===== config.mk =====
export PLATFORM = ihp-sg13g2
export DESIGN_NAME = ram_arbiter
export DESIGN_NICKNAME = d
export VERILOG_FILES = /design/src/rtl/ram_arbiter_pkg.sv /design/src/rtl/ram_arbiter_rr_arb2.sv /design/src/rtl/ram_arbiter.sv
export SDC_FILE = /design/constraint.sdc
export NUM_CORES = 1
export LEC_CHECK = 0
export BUFFER_PORTS_ARGS = -buffer_cell sg13g2_buf_2
export CORE_ASPECT_RATIO = 0.5
export CORE_MARGIN = 20
export CORE_UTILIZATION = 44
export DETAILED_ROUTE_END_ITERATION = 8
export PLACE_DENSITY = 0.81
export SLEW_MARGIN = 20
export SYNTH_ARGS = -nofsm -noshare
export SYNTH_HDL_FRONTEND = slang
export SYNTH_SLANG_ARGS = --single-unit

===== constraint.sdc =====
create_clock -name clk_25mhz -period 1.8 [get_ports clk_25mhz]
set_clock_uncertainty 0.2 [all_clocks]
set_input_delay 0.45 -clock clk_25mhz [delete_from_list [all_inputs] [get_ports clk_25mhz]]
set_output_delay 0.45 -clock clk_25mhz [all_outputs]
set_load 0.05 [all_outputs]

===== src/rtl/ram_arbiter_pkg.sv =====
// ram_arbiter_pkg: shared FSM state encodings and requester port ids
package ram_arbiter_pkg;
  typedef enum logic [1:0] {IDLE = 2'd0, ISSUE = 2'd1, WAIT = 2'd2} state_e;
  typedef enum logic {PORT_I = 1'b0, PORT_D = 1'b1} port_e;
endpackage


===== src/rtl/ram_arbiter_rr_arb2.sv =====
// rr_arb2: combinational 2-way round-robin pick
//   req_i, req_d : requests from fetch and load/store ports
//   last_grant   : port granted most recently (state held by the caller)
//   valid        : at least one request present
//   grant        : winning port, the one not last granted on a tie
module rr_arb2
  import ram_arbiter_pkg::*;
(
  input  logic  req_i,
  input  logic  req_d,
  input  port_e last_grant,
  output logic  valid,
  output port_e grant
);
  assign valid = req_i | req_d;
  assign grant = (req_i & req_d) ? ((last_grant == PORT_I) ? PORT_D : PORT_I)
                                 : (req_d ? PORT_D : PORT_I);
endmodule


===== src/rtl/ram_arbiter.sv =====
// ram_arbiter: shares a single-port RAM between fetch (I) and load/store (D) ports
//   clk_25mhz, rst_n        : clock and async active-low reset
//   i_req/i_addr            : fetch request, answered by i_ack + i_rdata
//   d_req/d_we/d_addr/d_wdata : load/store request, answered by d_ack + d_rdata
//   mem_*                   : RAM command, one strobe per transaction; mem_rdata 1 cycle later
//   busy, conflict_cnt      : debug status, saturating count of IDLE cycles with both reqs
module ram_arbiter
  import ram_arbiter_pkg::*;
#(
  parameter int ADDR_WIDTH = 8,
  parameter int DATA_WIDTH = 32,
  parameter int CNT_WIDTH  = 16
) (
  input  logic                  clk_25mhz,
  input  logic                  rst_n,
  input  logic                  i_req,
  input  logic [ADDR_WIDTH-1:0] i_addr,
  output logic                  i_ack,
  output logic [DATA_WIDTH-1:0] i_rdata,
  input  logic                  d_req,
  input  logic                  d_we,
  input  logic [ADDR_WIDTH-1:0] d_addr,
  input  logic [DATA_WIDTH-1:0] d_wdata,
  output logic                  d_ack,
  output logic [DATA_WIDTH-1:0] d_rdata,
  output logic                  mem_en,
  output logic                  mem_we,
  output logic [ADDR_WIDTH-1:0] mem_addr,
  output logic [DATA_WIDTH-1:0] mem_wdata,
  input  logic [DATA_WIDTH-1:0] mem_rdata,
  output logic                  busy,
  output logic [CNT_WIDTH-1:0]  conflict_cnt
);
  state_e                state_q, state_d;
  port_e                 last_q, last_d, gnt_q, gnt_d, arb_gnt;
  logic                  arb_valid;
  logic                  we_q, we_d, mem_en_q, mem_en_d, i_ack_q, i_ack_d, d_ack_q, d_ack_d;
  logic [ADDR_WIDTH-1:0] addr_q, addr_d;
  logic [DATA_WIDTH-1:0] wdata_q, wdata_d;
  logic [CNT_WIDTH-1:0]  cnt_q, cnt_d;
  logic                  take;
  rr_arb2 u_arb (
    .req_i      (i_req),
    .req_d      (d_req),
    .last_grant (last_q),
    .valid      (arb_valid),
    .grant      (arb_gnt)
  );
  assign take = (state_q == IDLE) && arb_valid;
  always_comb begin
    state_d  = (state_q == IDLE) ? (arb_valid ? ISSUE : IDLE) : (state_q == ISSUE) ? WAIT : IDLE;
    last_d   = take ? arb_gnt : last_q;
    gnt_d    = take ? arb_gnt : gnt_q;
    we_d     = take ? ((arb_gnt == PORT_D) & d_we) : we_q;
    addr_d   = take ? ((arb_gnt == PORT_D) ? d_addr : i_addr) : addr_q;
    wdata_d  = take ? ((arb_gnt == PORT_D) ? d_wdata : '0) : wdata_q;
    mem_en_d = take;
    i_ack_d  = (state_q == ISSUE) && (gnt_q == PORT_I);
    d_ack_d  = (state_q == ISSUE) && (gnt_q == PORT_D);
    cnt_d    = ((state_q == IDLE) && i_req && d_req && !(&cnt_q)) ? cnt_q + CNT_WIDTH'(1) : cnt_q;
  end
  always_ff @(posedge clk_25mhz or negedge rst_n) begin
    if (!rst_n) begin
      state_q  <= IDLE;
      last_q   <= PORT_D;
      gnt_q    <= PORT_I;
      we_q     <= 1'b0;
      addr_q   <= '0;
      wdata_q  <= '0;
      mem_en_q <= 1'b0;
      i_ack_q  <= 1'b0;
      d_ack_q  <= 1'b0;
      cnt_q    <= '0;
    end else begin
      state_q  <= state_d;
      last_q   <= last_d;
      gnt_q    <= gnt_d;
      we_q     <= we_d;
      addr_q   <= addr_d;
      wdata_q  <= wdata_d;
      mem_en_q <= mem_en_d;
      i_ack_q  <= i_ack_d;
      d_ack_q  <= d_ack_d;
      cnt_q    <= cnt_d;
    end
  end
  assign mem_en       = mem_en_q;
  assign mem_we       = mem_en_q & we_q;
  assign mem_addr     = addr_q;
  assign mem_wdata    = wdata_q;
  assign i_ack        = i_ack_q;
  assign d_ack        = d_ack_q;
  // RAM read data only exists in WAIT, so it is gated through rather than registered
  assign i_rdata      = (i_ack_q && !we_q) ? mem_rdata : '0;
  assign d_rdata      = (d_ack_q && !we_q) ? mem_rdata : '0;
  assign busy         = state_q != IDLE;
  assign conflict_cnt = cnt_q;
endmodule

==> flow_metrics.py, run 1 <==
metrics = {
    "cts": {
        "cts_setup_buffers": 0,
        "clk_pin_slew_worst_paths_ns": 0.03,
        "clock_sinks": 63,
        "cts_tree": "done",
        "htreeDepth": 4,
        "cts_root_buf": "buf_8",
        "max-clock-path-buffers": 2,
        "postCtsHoldBufs": 0,
        "insertion_delay_ns": 0.29,
        "cts_buffers": 17,
    },
    "yosys": {
        "yosys_register_bits": 63,
        "postSynthNetCount": 399,
        "ys_types": 27,
        "yosysTopAreaCellShare": 0.580,
        "synth_warnings": 1,
        "netlist_area_mm2": 0.00532,
        "syn_avg_cell_area_um2": 16.9,
        "synthCells": 314,
        "synth-seq-area-share": 0.580,
        "yosys_most_used_dff": "dfrbpq_1",
        "synthTopCellsByArea": "dfrbpq_1, and2_1, a22oi_1, inv_1, buf_1",
        "yosysMostFrequentCell": "and2_1",
        "synthTopCellsByCount": "and2_1, dfrbpq_1, inv_1, a22oi_1, buf_1",
        "yosysTopAreaCell": "dfrbpq_1",
    },
    "sta": {
        "rsz0062_at_grt": "true",
        "fanout_violations": 1,
        "hold_viol": 0,
        "worst_pin_slew_ns": 0.285,
        "holdWs_ns": 0.0565,
        "fmax_mhz": 569,
        "period_needed_ns": 1.76,
        "fin_setup_tns_ns": 0,
        "setup_viol_count_final": 0,
        "finalCritPeriodShare": 0.976,
        "slew_viol_final": 0,
        "slew_headroom": 0.886,
    },
    "place": {
        "port_buffers": 209,
        "dp_hpwl_mm": 13.1,
        "gp_congestion": 0.698,
    },
    "floorplan": {
        "core-area_mm2": 0.0111,
        "placementRows": 19,
        "nWellTaps": 0,
        "initial_core_util": 0.478,
        "die_area_mm2": 0.0230,
        "ios": 210,
        "die_w_um": 196,
        "die_h_um": 118,
    },
    "route": {
        "via_count": 3139,
        "routedWlPerCell_um": 30.5,
        "drt_pass1_iterations": 4,
        "drc_errors": 0,
        "wl_mm": 17.1,
        "drt-initial-drc-count": 139,
        "vias_per_cell": 5.62,
        "ant_nets": 0,
    },
    "worst_setup_path": {
        "r2r_setup_slack_ns": 0.35,
        "crit_top_cell": "buf_2",
        "worstSetupStartpointType": "flop",
        "cp_cell_sequence": "nor2b_2 -> buf_2 -> buf_2 -> and2_1 -> buf_2",
        "cp-startpoint": "d_ack",
        "rr_startpoint": "state_q[0]",
        "cp_max_fo": 8,
        "slowest_delay_ns": 0.18,
        "critical-path-top-delay-family": "buffers and inverters",
        "critPathBufInv": 3,
        "arrival_ns": 1.11,
        "end_kind": "output port",
        "required_ns": 1.15,
        "slowest_stage": "dfrbpq_1",
        "path_class": "flop to output port",
    },
    "flow_run": {
        "drv_cap": 0,
    },
    "grt": {
        "antenna_found_initial": 0,
        "grt_pass1_vias": 3105,
        "grt_pass1_wl_mm": 23.6,
        "grt-ovfl-total": 0,
        "grt_max_degree": 17,
        "grt_usage": 0.0925,
    },
    "power_and_ir_drop": {
        "vdd_drop_max_v": 0.0146,
        "power.static_leakage_uw": 0.262,
        "power_density_mw_per_mm2": 950,
    },
    "cells_and_area": {
        "area_growth_pct": 55.9,
        "fillCellCount": 441,
        "finalNetCount": 645,
        "drive_gt1_frac": 0.444,
        "antenna_cells": 0,
    },
    "worst_hold_path": {
        "hold_path_class": "flop to flop",
        "hp-start": "gnt_q",
    },
    "status": {
        "status": "finished, violations left",
        "violations": "max-fanout violations",
    },
}
## cell usage in the layout, fill, tap and decap left out, types with 2 or more instances in the layout
| master | Yosys | final |
|---|---|---|
| a21o_1 | 2 | 2 |
| a21oi_1 | 10 | 10 |
| a22oi_1 | 41 | 41 |
| and2_1 | 71 | 71 |
| and3_1 | 3 | 3 |
| buf_1 | 16 | 20 |
| buf_16 | 0 | 16 |
| buf_2 | 1 | 196 |
| buf_4 | 0 | 27 |
| buf_8 | 0 | 2 |
| dfrbpq_1 | 63 | 63 |
| inv_1 | 49 | 50 |
| nand2_1 | 5 | 5 |
| nand3_1 | 3 | 3 |
| nand4_1 | 7 | 7 |
| nor2_1 | 7 | 7 |
| nor2_2 | 2 | 2 |
| nor2b_1 | 4 | 2 |
| nor2b_2 | 0 | 2 |
| nor3_1 | 5 | 5 |
| nor4_1 | 2 | 2 |
| o21ai_1 | 10 | 10 |
| xnor2_1 | 4 | 4 |
| xor2_1 | 2 | 2 |
## routing by layer
metal   wire length (um)  part of all wire  GRT usage
Metal5                 0                 0          0
Metal4               388             0.023    0.00137
Metal3              7720              0.45      0.150
Metal2              8960              0.53      0.229
## state kept, by name, indices dropped and copies added (netlist names)
| signal | count |
|---|---|
| d_ack | 1 |
| we_q | 1 |
| i_ack | 1 |
| mem_addr | 8 |
| gnt_q | 1 |
| last_q | 1 |
| mem_wdata | 32 |
| conflict_cnt | 16 |
| state_q | 2 |
## where the power goes
| group | internal, uW | switching (uW) | total (uW) |
|---|---|---|---|
| clock | 1330 | 496 | 1820 |
| sequential | 2700 | 241 | 2940 |
| combinational | 929 | 2180 | 3110 |
## final timing paths
| check | to | cells after the start |
|---|---|---|
| max | d_rdata[0] | 5 |
| min | i_ack | 1 |
| max reg2reg | mem_addr[5] | 5 |
| min reg2reg | i_ack | 1 |
| max in group asynchronous | mem_addr[4] | 3 |
| min in group asynchronous | mem_wdata[25] | 1 |
## logic make-up (layout without fill, tap and decap cells)
group,after synthesis,in the layout,share of synthesized area
AOI/OAI and AO/OA,63,63,0.122
xor gates and xnor gates,6,6,0.0164
buffers and inverters,66,311,0.0737
DFF,63,63,0.580
muxes,1,1,0.00341
and+or+nand+nor,115,115,0.204
## repair_timing
item | 4_1_cts | 5_1_grt
resized for setup | 7 | 27
endpoints found under the hold margin | 0 | 0
pin swaps | 0 | 0
gates cloned | 0 | 0
setup endpoints to repair | 32 | 32
## metrics by stage
stage	util	instances	total power (uW)	worst slack, ns	cell area (um2)
after floorplan	-	314	4900	0.243	5320
after global placement	0.663	541	5890	0.218	7390
after detailed placement	0.663	541	5930	0.203	7390
after CTS	0.732	559	7820	0.0148	8160
after global routing	0.745	559	8150	-0.0227	8300
final	0.745	559	7880	0.0436	8300
## final cells by class
class,instances,area [um2],area share
timing repair buffer,244,2340,0.282
multi-input combinational,185,1850,0.223
sequential,63,3090,0.372
inverter,49,267,0.0321
clock buffer,17,749,0.0903
clock inverter,1,5.44,0.000656
(Power assumes the default switching activity.)
==> run 2, diff against run 1 <==
--- a/config.mk
+++ b/config.mk
@@ -10,7 +10,7 @@
 export CORE_MARGIN = 20
 export CORE_UTILIZATION = 44
 export DETAILED_ROUTE_END_ITERATION = 8
-export PLACE_DENSITY = 0.81
+export PLACE_DENSITY_LB_ADDON = 0.15
 export SLEW_MARGIN = 20
 export SYNTH_ARGS = -nofsm -noshare
 export SYNTH_HDL_FRONTEND = slang
==> run 2 against run 1 <==
Compared with the run above:
- the flow still finishes with violations (max-fanout violations)
- power decreased by 1.4%
- clock power about the same
- final cell count up 0.36%
- worst setup slack better by 0.031 ns
- non-clock buffer count increased by 2
- critical path type unchanged
- largest power group unchanged
- highest routed layer unchanged
==> flow_metrics.py, run 2 (synthesis gave the netlist of run 1 again) <==
metrics = {
    "grt": {
        "grt_pass1_wl_mm": 23.3,
        "grt-ovfl-total": 0,
        "grt_usage": 0.0920,
        "grt_max_degree": 17,
        "grt_pass1_vias": 3054,
        "antenna_found_initial": 0,
    },
    "route": {
        "drt-initial-drc-count": 134,
        "ant_nets": 0,
        "drc_errors": 0,
        "vias_per_cell": 5.38,
        "wl_mm": 16.4,
        "via_count": 3016,
        "drt_pass1_iterations": 5,
        "routedWlPerCell_um": 29.2,
    },
    "status": {
        "violations": "max-fanout violations",
        "status": "finished, violations left",
    },
    "cells_and_area": {
        "area_growth_pct": 53.6,
        "drive_gt1_frac": 0.437,
        "antenna_cells": 0,
        "largest_reg_flops": 32,
        "mostFrequentLayoutCells": "buf_2, and2_1, dfrbpq_1",
        "finalNetCount": 647,
        "final_common_cell": "buf_2",
    },
    "sta": {
        "fmax_mhz": 580,
        "slew_headroom": 0.870,
        "finalCritPeriodShare": 0.958,
        "setup_viol_count_final": 0,
        "period_needed_ns": 1.73,
        "worst_pin_slew_ns": 0.327,
        "fanout_violations": 1,
        "fin_ws_ns": 0.0748,
        "rsz0062_at_grt": "false",
        "hold_viol": 0,
        "fin_setup_tns_ns": 0,
        "slew_viol_final": 0,
    },
    "floorplan": {
        "core-area_mm2": 0.0111,
        "die_w_um": 196,
        "nWellTaps": 0,
        "initial_core_util": 0.478,
        "placementRows": 19,
        "die_h_um": 118,
        "ios": 210,
        "die_area_mm2": 0.0230,
    },
    "power_and_ir_drop": {
        "vdd_drop_max_v": 0.0217,
        "power_uw": 7770,
        "power.static_leakage_uw": 0.257,
        "power_density_mw_per_mm2": 951,
    },
    "worst_setup_path": {
        "path_class": "flop to output port",
        "end_kind": "output port",
        "worstSetupStartpointType": "flop",
        "arrival_ns": 1.08,
        "required_ns": 1.15,
        "cp_max_fo": 8,
    },
    "cts": {
        "cts_tree": "done",
        "clock_sinks": 63,
        "clk_pin_slew_worst_paths_ns": 0.03,
        "max-clock-path-buffers": 2,
        "postCtsHoldBufs": 0,
        "cts_buffers": 17,
        "htreeDepth": 4,
        "cts_root_buf": "buf_8",
        "insertion_delay_ns": 0.28,
    },
    "worst_hold_path": {
        "hold_path_class": "flop to flop",
    },
    "place": {
        "port_buffers": 209,
        "dp_slack_ns": 0.174,
        "gp_congestion": 0.731,
        "dp_hpwl_mm": 13.7,
    },
    "flow_run": {
        "drv_cap": 0,
    },
}
[run 2: changes by cell type in the layout (fill, tap and decap cells not counted)]
cell,before,now
buf_1,20,25
buf_2,196,219
buf_4,27,0
buf_8,2,3
[run 2: routing by layer]
metal / up-vias / global-route usage / wire length (um)
Metal5: - / 0 / 0
Metal4: 0 / 0 / 212
Metal3: 38 / 0.160 / 8050
Metal2: 1393 / 0.214 / 8110
Metal1: 1585 / - / -
[run 2: cell type report]
class,instances,area (um2)
Timing Repair Buffer,246,2220
Clock buffer,17,749
Fill cell,503,2960
Sequential cell,63,3090
Multi-Input combinational cell,185,1850
Inverter,49,267
Clock inverter,1,5.44
[run 2: final timing paths]
| kind | start | to | slack (ns) | depth (start not counted) |
|---|---|---|---|---|
| setup / recovery | d_ack | d_rdata[24] | 0.07 | 4 |
| hold / removal | gnt_q | i_ack | 0.06 | 1 |
| setup reg to reg | conflict_cnt[1] | conflict_cnt[9] | 0.37 | 4 |
| hold reg to reg | gnt_q | i_ack | 0.06 | 1 |
| max in group asynchronous | rst_n | mem_wdata[29] | 0.77 | 3 |
| min in group asynchronous | rst_n | conflict_cnt[4] | 0.21 | 1 |
[run 2: repair_timing]
action                                  4_1_cts  5_1_grt
setup buffers                                 2        0
hold endpoints to repair                      0        0
gates resized for setup                       2        2
endpoints found under the setup margin       32       31
[run 2: power breakdown]
part           total, uW  switching [uW]  internal [uW]
combinational       3050            2170            883
sequential          2910             214           2700
clock               1810             480           1330
total               7770            2860           4910
[run 2: critical path, stage by stage, from the launching register on]
cell and delay [ns]:
dfrbpq_1 0.18, nor2b_2 0.15, buf_1 0.18, and2_1 0.13, buf_2 0.15
[run 2: through the flow]
step                      instance area [um2]   util  std cells  hold WS [ns]
final                                    8170  0.734        561        0.0611
after global routing                     8170  0.734        561        0.0726
after CTS                                8170  0.734        561        0.0612
after detailed placement                 7390  0.664        541        0.0566
after floorplan                          5320      -        314        0.0365
after global placement                   7390  0.664        541        0.0494
==> run 3, diff against run 2 <==
--- a/config.mk
+++ b/config.mk
@@ -10,7 +10,7 @@
 export CORE_MARGIN = 20
 export CORE_UTILIZATION = 44
 export DETAILED_ROUTE_END_ITERATION = 8
-export PLACE_DENSITY_LB_ADDON = 0.15
+export PLACE_DENSITY = 0.84
 export SLEW_MARGIN = 20
 export SYNTH_ARGS = -nofsm -noshare
 export SYNTH_HDL_FRONTEND = slang
==> run 3 against run 2 <==
Compared with the run above:
- the run still ends with max-fanout violations unresolved
- design area up 0.71%
- first-iteration DRC count up 37%
- clock power about the same
- global-route usage up 0.12 points
- register-to-register slack worse by 0.04 ns
- critical path depth unchanged
- non-clock buffer count up 1
- sequential share of layout area down 0.27 points
- largest power group unchanged
==> flow_metrics.py, run 3 (synthesis gave the netlist of run 1 again) <==
metrics = {
    "grt": {
        "grt_usage": 0.0932,
        "grt_max_degree": 17,
        "antenna_found_initial": 0,
        "grt_pass1_vias": 3079,
        "grt-ovfl-total": 0,
        "grt_pass1_wl_mm": 23.9,
    },
    "cts": {
        "clk_pin_slew_worst_paths_ns": 0.03,
        "cts_tree": "done",
        "max-clock-path-buffers": 2,
        "cts_buffers": 17,
        "htreeDepth": 4,
        "cts_root_buf": "buf_8",
        "clock_sinks": 63,
        "postCtsHoldBufs": 0,
        "insertion_delay_ns": 0.29,
    },
    "route": {
        "routedWlPerCell_um": 29.2,
        "drc_errors": 0,
        "via_count": 3120,
        "wl_mm": 16.4,
        "vias_per_cell": 5.55,
        "drt-initial-drc-count": 184,
        "drt_pass1_iterations": 4,
        "ant_nets": 0,
    },
    "cells_and_area": {
        "antenna_cells": 0,
        "drive_gt1_frac": 0.438,
        "area_growth_pct": 54.7,
        "final_common_cell": "buf_2",
        "largest_reg_flops": 32,
        "design_area_mm2": 0.00823,
        "final_cells": 562,
        "fin_util": 0.739,
        "mostFrequentLayoutCells": "buf_2, and2_1, dfrbpq_1",
        "finalNetCount": 648,
    },
    "worst_hold_path": {
        "hp-start": "gnt_q",
        "hold_path_class": "flop to flop",
    },
    "worst_setup_path": {
        "cp_cell_sequence": "nor2b_2 -> buf_2 -> and2_1 -> buf_2",
        "path_class": "flop to output port",
        "cp_max_fo": 8,
        "end_kind": "output port",
        "cp-startpoint": "i_ack",
        "required_ns": 1.15,
        "worstSetupStartpointType": "flop",
        "slowest_stage": "dfrbpq_1",
        "arrival_ns": 1.07,
        "rr_startpoint": "state_q[0]",
        "slowest_delay_ns": 0.18,
        "crit_top_cell": "buf_2",
    },
    "floorplan": {
        "placementRows": 19,
        "core-area_mm2": 0.0111,
        "die_h_um": 118,
        "initial_core_util": 0.478,
        "die_area_mm2": 0.0230,
        "die_w_um": 196,
        "nWellTaps": 0,
        "ios": 210,
    },
    "sta": {
        "fin_ws_ns": 0.0762,
        "rsz0062_at_grt": "true",
        "fanout_violations": 1,
        "period_needed_ns": 1.72,
        "fmax_mhz": 580,
        "slew_viol_final": 0,
        "setup_viol_count_final": 0,
        "hold_viol": 0,
        "fin_setup_tns_ns": 0,
        "slew_headroom": 0.819,
        "worst_pin_slew_ns": 0.454,
        "finalCritPeriodShare": 0.958,
    },
    "status": {
        "violations": "max-fanout violations",
        "status": "finished, violations left",
    },
    "place": {
        "placed_area_mm2": 0.00739,
        "port_buffers": 209,
        "gp_congestion": 0.698,
        "dp_slack_ns": 0.178,
        "dp_hpwl_mm": 13.3,
        "dp_cells": 539,
    },
    "power_and_ir_drop": {
        "power_density_mw_per_mm2": 954,
        "vdd_drop_max_v": 0.00940,
        "power.static_leakage_uw": 0.265,
    },
    "flow_run": {
        "drv_cap": 0,
    },
}
[run 3: changes by cell type in the layout (fill, tap and decap cells not counted)]
cell   delta
buf_2     -3
buf_8     +3
buf_4     +1
[run 3: area by class of cell]
type | instances | area, um2
Clock inverter | 1 | 5.44
Inverter | 49 | 267
Timing Repair Buffer | 247 | 2270
Sequential cell | 63 | 3090
Fill cell | 448 | 2900
Multi-Input combinational cell | 185 | 1850
Clock buffer | 17 | 749
[run 3: per-stage QoR]
| step | total power [uW] | hold slack (ns) |
|---|---|---|
| final | 7850 | 0.0733 |
| after global routing | 8140 | 0.0861 |
| after CTS | 7840 | 0.0716 |
| after detailed placement | 5950 | 0.0546 |
| after global placement | 5900 | 0.0561 |
| after floorplan | 4900 | 0.0365 |
[run 3: worst paths after layout]
kind,end,slack (ns),depth (start not counted)
min reg2reg,i_ack,0.07,1
max in group asynchronous,mem_wdata[22],0.79,3
min,i_ack,0.07,1
max reg2reg,mem_wdata[7],0.33,6
min in group asynchronous,mem_addr[1],0.20,1
max,i_rdata[6],0.08,4
[run 3: report_power, final]
| group | switching, uW | internal [uW] |
|---|---|---|
| clock | 494 | 1330 |
| sequential | 238 | 2700 |
| combinational | 2170 | 919 |
| total | 2900 | 4950 |
[run 3: per-layer routing]
layer,track usage,up-vias,part of all wire,routed length [um]
Metal1,-,1587,-,-
Metal5,0,-,0,0
Metal2,0.239,1440,0.52,8550
Metal3,0.143,93,0.44,7220
Metal4,0.00353,0,0.040,659
[run 3: timing repair]
item / in CTS / in global routing
gates resized for setup: 3 / 10
cloned: 0 / 0
endpoints found under the setup margin: 54 / 50
setup buffers: 0 / 5
[run 3: critical path, delay by kind of cell, from the launching register on]
kind	cells	cell delay, ns
simple gates	2	0.29
buf+inv	2	0.31
flops	1	0.18
